File: src/rtl/matvec_pkg.sv
// Shared types and constants for the sequential matrix-vector MAC block.
package matvec_pkg;

  typedef enum logic [1:0] {IDLE, CALC, DONE} state_t;

  localparam int EXC_W = 5;
  localparam int RM_W  = 3;

  localparam logic [RM_W-1:0] RM_RNE = 3'd0;
  localparam logic [RM_W-1:0] RM_RTZ = 3'd1;
  localparam logic [RM_W-1:0] RM_RDN = 3'd2;
  localparam logic [RM_W-1:0] RM_RUP = 3'd3;
  localparam logic [RM_W-1:0] RM_RMM = 3'd4;

  // Flag order {invalid, div-by-zero, overflow, underflow, inexact}
  localparam logic [EXC_W-1:0] FL_NV = 5'b10000;
  localparam logic [EXC_W-1:0] FL_OF = 5'b00100;
  localparam logic [EXC_W-1:0] FL_UF = 5'b00010;
  localparam logic [EXC_W-1:0] FL_NX = 5'b00001;

  function automatic int word_w(input int exp_width, input int mant_width);
    return exp_width + mant_width;
  endfunction

endpackage

File: src/rtl/fp_mac_unit.sv
// Combinational multiply-then-add step: sum = first ? a*b : acc + a*b, each rounded.
// Subnormal operands are treated as zero and underflowing results flush to signed zero.
module fp_mac_unit import matvec_pkg::*; #(
  parameter int exp_width  = 8,
  parameter int mant_width = 24,
  localparam int W = word_w(exp_width, mant_width)
) (
  input  logic [W-1:0]     a,
  input  logic [W-1:0]     b,
  input  logic [W-1:0]     acc,
  input  logic             first,
  input  logic [RM_W-1:0]  round_mode,
  output logic [W-1:0]     sum,
  output logic [EXC_W-1:0] exc
);

  localparam int EW   = exp_width;
  localparam int MW   = mant_width;
  localparam int F    = MW - 1;
  localparam int EMAX = (1 << EW) - 1;
  localparam int BIAS = (1 << (EW - 1)) - 1;
  localparam logic [EXC_W-1:0] NOFL = '0;
  localparam logic [W-1:0] QNAN = {1'b0, {EW{1'b1}}, 1'b1, {(F-1){1'b0}}};

  typedef logic signed [EW+1:0] exp_t;

  // sig = {hidden, fraction, guard}; st = OR of all lower bits
  function automatic logic [EXC_W+W-1:0] round_pack(input logic s, input exp_t e,
      input logic [MW:0] sig, input logic st, input logic [RM_W-1:0] rm);
    logic [MW:0] m;
    logic inc, nx;
    exp_t er;
    nx = sig[0] | st;
    case (rm)
      RM_RNE:  inc = sig[0] & (st | sig[1]);
      RM_RDN:  inc = s & nx;
      RM_RUP:  inc = !s & nx;
      RM_RMM:  inc = sig[0];
      default: inc = 1'b0;
    endcase
    m  = {1'b0, sig[MW:1]} + {{MW{1'b0}}, inc};
    er = e;
    if (m[MW]) begin
      m  = m >> 1;
      er = er + 1;
    end
    if (er >= exp_t'(EMAX)) begin
      if (rm == RM_RNE || rm == RM_RMM || (rm == RM_RUP && !s) || (rm == RM_RDN && s))
        return {FL_OF | FL_NX, s, {EW{1'b1}}, {F{1'b0}}};
      return {FL_OF | FL_NX, s, {(EW-1){1'b1}}, 1'b0, {F{1'b1}}};
    end
    if (er <= exp_t'(0)) return {FL_UF | FL_NX, s, {(W-1){1'b0}}};
    return {(nx ? FL_NX : NOFL), s, er[EW-1:0], m[F-1:0]};
  endfunction

  function automatic logic [EXC_W+W-1:0] fp_mul(input logic [W-1:0] x, input logic [W-1:0] y,
      input logic [RM_W-1:0] rm);
    logic [EW-1:0] ex, ey;
    logic [F-1:0] fx, fy;
    logic s, zx, zy, ix, iy, nx, ny, bad;
    logic [2*MW-1:0] p;
    exp_t e;
    ex = x[W-2 -: EW];  fx = x[F-1:0];
    ey = y[W-2 -: EW];  fy = y[F-1:0];
    s  = x[W-1] ^ y[W-1];
    zx = (ex == '0);  ix = (&ex) && (fx == '0);  nx = (&ex) && (fx != '0);
    zy = (ey == '0);  iy = (&ey) && (fy == '0);  ny = (&ey) && (fy != '0);
    bad = (ix & zy) | (zx & iy);
    if (nx | ny | bad)
      return {(bad | (nx & !fx[F-1]) | (ny & !fy[F-1])) ? FL_NV : NOFL, QNAN};
    if (ix | iy) return {NOFL, s, {EW{1'b1}}, {F{1'b0}}};
    if (zx | zy) return {NOFL, s, {(W-1){1'b0}}};
    p = (2*MW)'({1'b1, fx}) * (2*MW)'({1'b1, fy});
    e = exp_t'({2'b00, ex}) + exp_t'({2'b00, ey}) - exp_t'(BIAS);
    if (p[2*MW-1]) e = e + 1;
    else           p = p << 1;
    return round_pack(s, e, p[2*MW-1 -: MW+1], |p[MW-2:0], rm);
  endfunction

  function automatic logic [EXC_W+W-1:0] fp_add(input logic [W-1:0] x, input logic [W-1:0] y,
      input logic op, input logic [RM_W-1:0] rm);
    logic [EW-1:0] ex, ey, ea, eb, d;
    logic [F-1:0] fx, fy, fa, fb;
    logic sx, sy, sa, sb, zx, zy, ix, iy, nx, ny, bad;
    logic [2*MW+5:0] wide;
    logic [MW+3:0] ma, mb, sm;
    exp_t e;
    sx = x[W-1];        ex = x[W-2 -: EW];  fx = x[F-1:0];
    sy = y[W-1] ^ op;   ey = y[W-2 -: EW];  fy = y[F-1:0];
    zx = (ex == '0);  ix = (&ex) && (fx == '0);  nx = (&ex) && (fx != '0);
    zy = (ey == '0);  iy = (&ey) && (fy == '0);  ny = (&ey) && (fy != '0);
    bad = ix & iy & (sx != sy);
    if (nx | ny | bad)
      return {(bad | (nx & !fx[F-1]) | (ny & !fy[F-1])) ? FL_NV : NOFL, QNAN};
    if (ix) return {NOFL, x};
    if (iy) return {NOFL, sy, {EW{1'b1}}, {F{1'b0}}};
    if (zx & zy) return {NOFL, (rm == RM_RDN) ? (sx | sy) : (sx & sy), {(W-1){1'b0}}};
    if (zx) return {NOFL, sy, ey, fy};
    if (zy) return {NOFL, x};
    if ({ey, fy} > {ex, fx}) begin
      sa = sy; ea = ey; fa = fy; sb = sx; eb = ex; fb = fx;
    end else begin
      sa = sx; ea = ex; fa = fx; sb = sy; eb = ey; fb = fy;
    end
    d    = ea - eb;
    ma   = {2'b01, fa, 3'b000};
    wide = {1'b1, fb, 3'b000, {(MW+3){1'b0}}};
    wide = wide >> ((int'(d) > MW + 3) ? MW + 3 : int'(d));
    mb   = {1'b0, wide[2*MW+5 : MW+3]};
    mb[0] = mb[0] | (|wide[MW+2:0]);
    e = exp_t'({2'b00, ea});
    if (sa == sb) begin
      sm = ma + mb;
      if (sm[MW+3]) begin
        sm = {1'b0, sm[MW+3:2], sm[1] | sm[0]};
        e  = e + 1;
      end
    end else begin
      sm = ma - mb;
      if (sm == '0) return {NOFL, rm == RM_RDN, {(W-1){1'b0}}};
      for (int i = 0; i < MW + 3; i++) begin
        if (!sm[MW+2]) begin
          sm = sm << 1;
          e  = e - 1;
        end
      end
    end
    return round_pack(sa, e, sm[MW+2:2], |sm[1:0], rm);
  endfunction

  logic [EXC_W+W-1:0] mul_r, add_r;

  assign mul_r = fp_mul(a, b, round_mode);
  assign add_r = fp_add(acc, mul_r[W-1:0], 1'b0, round_mode);
  // First term of a row loads the product directly so a -0 product keeps its sign
  assign sum   = first ? mul_r[W-1:0] : add_r[W-1:0];
  assign exc   = mul_r[W +: EXC_W] | (first ? NOFL : add_r[W +: EXC_W]);

endmodule

File: src/rtl/matvec_mac_seq.sv
// Sequential FP matrix-vector multiply c = A*b on one time-multiplexed MAC.
// Define MATVEC_EXC_EN to add the sticky 'exceptions' output.
module matvec_mac_seq import matvec_pkg::*; #(
  parameter int exp_width  = 8,
  parameter int mant_width = 24,
  parameter int rows       = 2,
  parameter int cols       = 2,
  localparam int W = word_w(exp_width, mant_width)
) (
  input  logic                   clk,
  input  logic                   rst,
  input  logic                   in_valid,
  output logic                   in_ready,
  input  logic [rows*cols*W-1:0] a_flat,
  input  logic [cols*W-1:0]      b_flat,
  input  logic [RM_W-1:0]        round_mode,
  output logic                   out_valid,
  input  logic                   out_ready,
  output logic [rows*W-1:0]      c_flat
`ifdef MATVEC_EXC_EN
  ,
  output logic [EXC_W-1:0]       exceptions
`endif
);

  localparam int RW = (rows > 1) ? $clog2(rows) : 1;
  localparam int KW = (cols > 1) ? $clog2(cols) : 1;
  localparam logic [RW-1:0] R_LAST = RW'(rows - 1);
  localparam logic [KW-1:0] K_LAST = KW'(cols - 1);

  state_t state, state_nxt;
  logic [RW-1:0] r;
  logic [KW-1:0] k;
  logic [rows*cols*W-1:0] a_q;
  logic [cols*W-1:0] b_q;
  logic [RM_W-1:0] rm_q;
  logic [W-1:0] acc, a_op, b_op, mac_sum;
  logic accept, step, row_end, last;

  assign in_ready  = (state == IDLE) || (state == DONE && out_ready);
  assign accept    = in_valid && in_ready;
  assign step      = (state == CALC);
  assign row_end   = (k == K_LAST);
  assign last      = row_end && (r == R_LAST);
  assign out_valid = (state == DONE);

  assign a_op = a_q[(int'(r) * cols + int'(k)) * W +: W];
  assign b_op = b_q[int'(k) * W +: W];

  always_ff @(posedge clk or posedge rst) begin
    if (rst) state <= IDLE;
    else     state <= state_nxt;
  end

  always_comb begin
    state_nxt = state;
    case (state)
      IDLE:    if (accept) state_nxt = CALC;
      CALC:    if (last) state_nxt = DONE;
      DONE:    if (out_ready) state_nxt = in_valid ? CALC : IDLE;
      default: state_nxt = IDLE;
    endcase
  end

  always_ff @(posedge clk or posedge rst) begin
    if (rst) begin
      r <= '0;
      k <= '0;
    end else if (accept) begin
      r <= '0;
      k <= '0;
    end else if (step) begin
      if (row_end) begin
        k <= '0;
        r <= (r == R_LAST) ? '0 : r + 1'b1;
      end else begin
        k <= k + 1'b1;
      end
    end
  end

  // Job operands and running accumulator carry no reset; they are qualified by state
  always_ff @(posedge clk) begin
    if (accept) begin
      a_q  <= a_flat;
      b_q  <= b_flat;
      rm_q <= round_mode;
    end
    if (step) acc <= mac_sum;
  end

  always_ff @(posedge clk or posedge rst) begin
    if (rst)                  c_flat <= '0;
    else if (step && row_end) c_flat[int'(r) * W +: W] <= mac_sum;
  end

`ifdef MATVEC_EXC_EN
  logic [EXC_W-1:0] mac_exc;

  always_ff @(posedge clk or posedge rst) begin
    if (rst)         exceptions <= '0;
    else if (accept) exceptions <= '0;
    else if (step)   exceptions <= exceptions | mac_exc;
  end
`endif

  fp_mac_unit #(
    .exp_width  (exp_width),
    .mant_width (mant_width)
  ) u_mac (
    .a          (a_op),
    .b          (b_op),
    .acc        (acc),
    .first      (k == '0),
    .round_mode (rm_q),
    .sum        (mac_sum),
`ifdef MATVEC_EXC_EN
    .exc        (mac_exc)
`else
    .exc        ()
`endif
  );

endmodule

File: config.mk
export PLATFORM = ihp-sg13g2
export DESIGN_NAME = matvec_mac_seq
export DESIGN_NICKNAME = d
export VERILOG_FILES = /design/src/rtl/matvec_pkg.sv /design/src/rtl/fp_mac_unit.sv /design/src/rtl/matvec_mac_seq.sv
export SDC_FILE = /design/constraint.sdc
export NUM_CORES = 2
export LEC_CHECK = 0
export BUFFER_PORTS_ARGS = -buffer_cell sg13g2_buf_4
export CORE_AREA = 20 20 535 743
export CTS_BUF_LIST = sg13g2_buf_16
export DETAILED_ROUTE_END_ITERATION = 6
export DIE_AREA = 0 0 555 763
export PLACE_DENSITY = 0.56
export RECOVER_POWER = 100
export SYNTH_ARGS = -nofsm -noshare
export SYNTH_HDL_FRONTEND = slang
export SYNTH_SLANG_ARGS = --single-unit
File: constraint.sdc
create_clock -name clk -period 19.4 [get_ports clk]
set_input_delay 2.91 -clock clk [delete_from_list [all_inputs] [get_ports clk]]
set_output_delay 2.91 -clock clk [all_outputs]
set_load 0.05 [all_outputs]
==> metrics <==
outcome completed; crit path DAT 18,360 ps; share of layout cells above drive strength 1 0.0515; Critical-path top delay cell mux4_1; critical path's largest stage delay 510 ps; die area 423,000 µm²; Port Buffers 264; 1st-iter DRT viols 7,022; final critical-path required period 18,190 ps; max cap viols 0; gr ovfl total 0; Most common cell on crit path buf_1; Seq cells post-synth 295; vias in the first global route 73.9k; Buf+Inv Stages, Crit Path 24; Worst-path clk slew 30 ps; synthesized area 136,000 µm²; hold slack 283 ps; H-tree Lvls 3; sequential area share after synthesis 0.106; setup ws final 1210 ps; GRT Total Usage 0.108; Metal3 WL 141,000 µm; Worst setup SP type register; Final nets 11.5k; area grow syn2layout -5.53%; largest delay contributor family on the critical path compound AO/OA/AOI/OAI gates; clock root buffer master buf_16; # rows 190; Slew HR 0.657; CTS Hold Bufs 0; Syn Area/Cell 11.9 µm²; first-pass GRT wire length 541,000 µm; Tcrit/Tclk final 0.938; total wire length 372,000 µm; # diodes 0; distinct cell type count after synthesis 47; share of the synthesized area in the top cell type 0.106; Critical Path Sink Type register; routed length per placed instance 32.9 µm; Final setup viols 0; Num Clock Sinks 295; initial core utilization 0.369; Area contributors post-synth dfrbpq_1 11%, xnor2_1 9.0%, nand2_1 7.3%; via/cell ratio 7.13; Syn. warnings 1; initial antenna violation count 4; worst skew pair latency 310 ps; final routed DRC violation total 0; top cells by count, synth 1,371 x nand2_1, 1,036 x o21ai_1, 849 x xnor2_1, 816 x nor2_1, 748 x a21oi_1; gpl congestion 0.605; Max Freq 55.0 MHz; TritonCTS clock tree built; ys flop type dfrbpq_1; Core Region 370,000 µm²; vias 80.7k; DR pass1 iterations 6; Hold Path Class register to register; count leader, synth nand2_1; setup TNS 0 ps; die height 763 µm; CTS max path bufs 3; antenna-violating nets left 0; worst-margin pin slew 859 ps; max-fanout violation count 0; Final HPWL DP 320,000 µm; worst-path maximum fanout 8; clk_skew 23.4 ps; Placed Cells 11.1k; fin cells 11.3k; Post-Syn Instances 11.4k; largest net degree at the start of global routing 9; cell taking the most area after synthesis dfrbpq_1; Req. time, crit path 19,560 ps; Tapcells 0; Metal2 wire length 184,000 µm; Hold Vio Cnt, Final 0; dpl ws 196 ps; die width 555 µm; Crit Path Class register to register; Num CTS Buffers 46; Metal4 wire length 45,500 µm; io pins 265; final max-slew violation count 0
## metal layers
layer	vias to the layer above	track usage	share of wire
Metal3	4544	0.148	0.38
Metal1	38400	-	-
Metal2	37600	0.275	0.50
Metal4	118	0.0225	0.12
Metal5	-	0.000293	0.0025
## per-stage QoR
step | area (µm²) | utilization
2_1_floorplan | 138000 | -
3_3_place_gp | 126000 | 0.340
3_5_place_dp | 126000 | 0.340
4_1_cts | 128000 | 0.346
5_1_grt | 129000 | 0.349
6_report | 129000 | 0.349
## logic make-up (layout without fill, tap and decap cells)
group | Yosys count | after routing | share of synthesized area
XOR/XNOR | 1166 | 1166 | 0.124
AO/OA/AOI/OAI | 2725 | 2725 | 0.207
flip-flops | 295 | 295 | 0.106
AND/OR/NAND/NOR | 4646 | 4646 | 0.303
multiplexers | 510 | 510 | 0.0751
other | 1 | 227 | 0.0000532
buffers and inverters | 2067 | 1741 | 0.185
## cell usage in the layout (no fill, tap or decap), types with 32 or more instances in the layout
cell type / n
nor2_1: 814
and2_1: 358
xnor2_1: 849
or2_1: 223
buf_2: 70
nor4_1: 107
a21oi_2: 48
a22oi_1: 299
a21oi_1: 745
nand4_1: 211
dfrbpq_1: 293
buf_4: 202
o21ai_1: 1036
and3_1: 116
nand2_1: 1370
nand2b_1: 240
nor2b_1: 134
nand3_1: 386
nand3b_1: 74
nor2_2: 32
and4_1: 65
nor3_2: 34
mux4_1: 49
mux2_1: 452
tiehi: 227
buf_16: 50
buf_1: 1071
nor4_2: 41
or4_1: 43
a21o_1: 322
xor2_1: 317
inv_1: 307
a221oi_1: 271
nor3_1: 238
or3_1: 109
## area by class of cell
class | instances | area [µm²]
timing repair buffer | 1367 | 11900
fill | 25100 | 241000
multi-input combinational | 9047 | 96800
inverter | 324 | 1800
sequential | 295 | 14500
clock inverter | 1 | 5.44
tie | 227 | 1650
clock buffer | 49 | 2220
## flip-flops by register name, summed over array words and instances, names as in the netlist
| signal | flops |
|---|---|
| a_q | 128 |
| b_q | 64 |
| acc | 32 |
| state | 2 |
| rm_q | 3 |
| k | 1 |
| r | 1 |
| c_flat | 64 |
## worst paths after layout
kind                                   end        from  slack [ps]  cells past startpoint
worst max register to register   c_flat[0]           k        1210                    100
worst min register to register  c_flat[16]  c_flat[16]         280                      2
min in group asynchronous       c_flat[29]         rst        3060                      2
worst max-delay path             c_flat[0]           k        1210                    100
worst min-delay path            c_flat[16]  c_flat[16]         280                      2
max in group asynchronous       c_flat[36]         rst       15510                      5
## worst register-to-register path, delay by kind of cell (launching register included)
family / cells / stage delay (ps)
xor+xnor: 9 / 1730
flops: 1 / 300
buf+inv: 24 / 4300
simple gates: 27 / 4730
compound gates: 36 / 5850
mux: 4 / 1120
## what timing repair did
item,CTS,global route
setup endpoints to repair,0,93
resized for setup,0,19
setup buffers,0,112
Power is left out: the tool's default activity adds up to more than one toggle a clock period on the data nets, which glitch-free logic cannot reach.
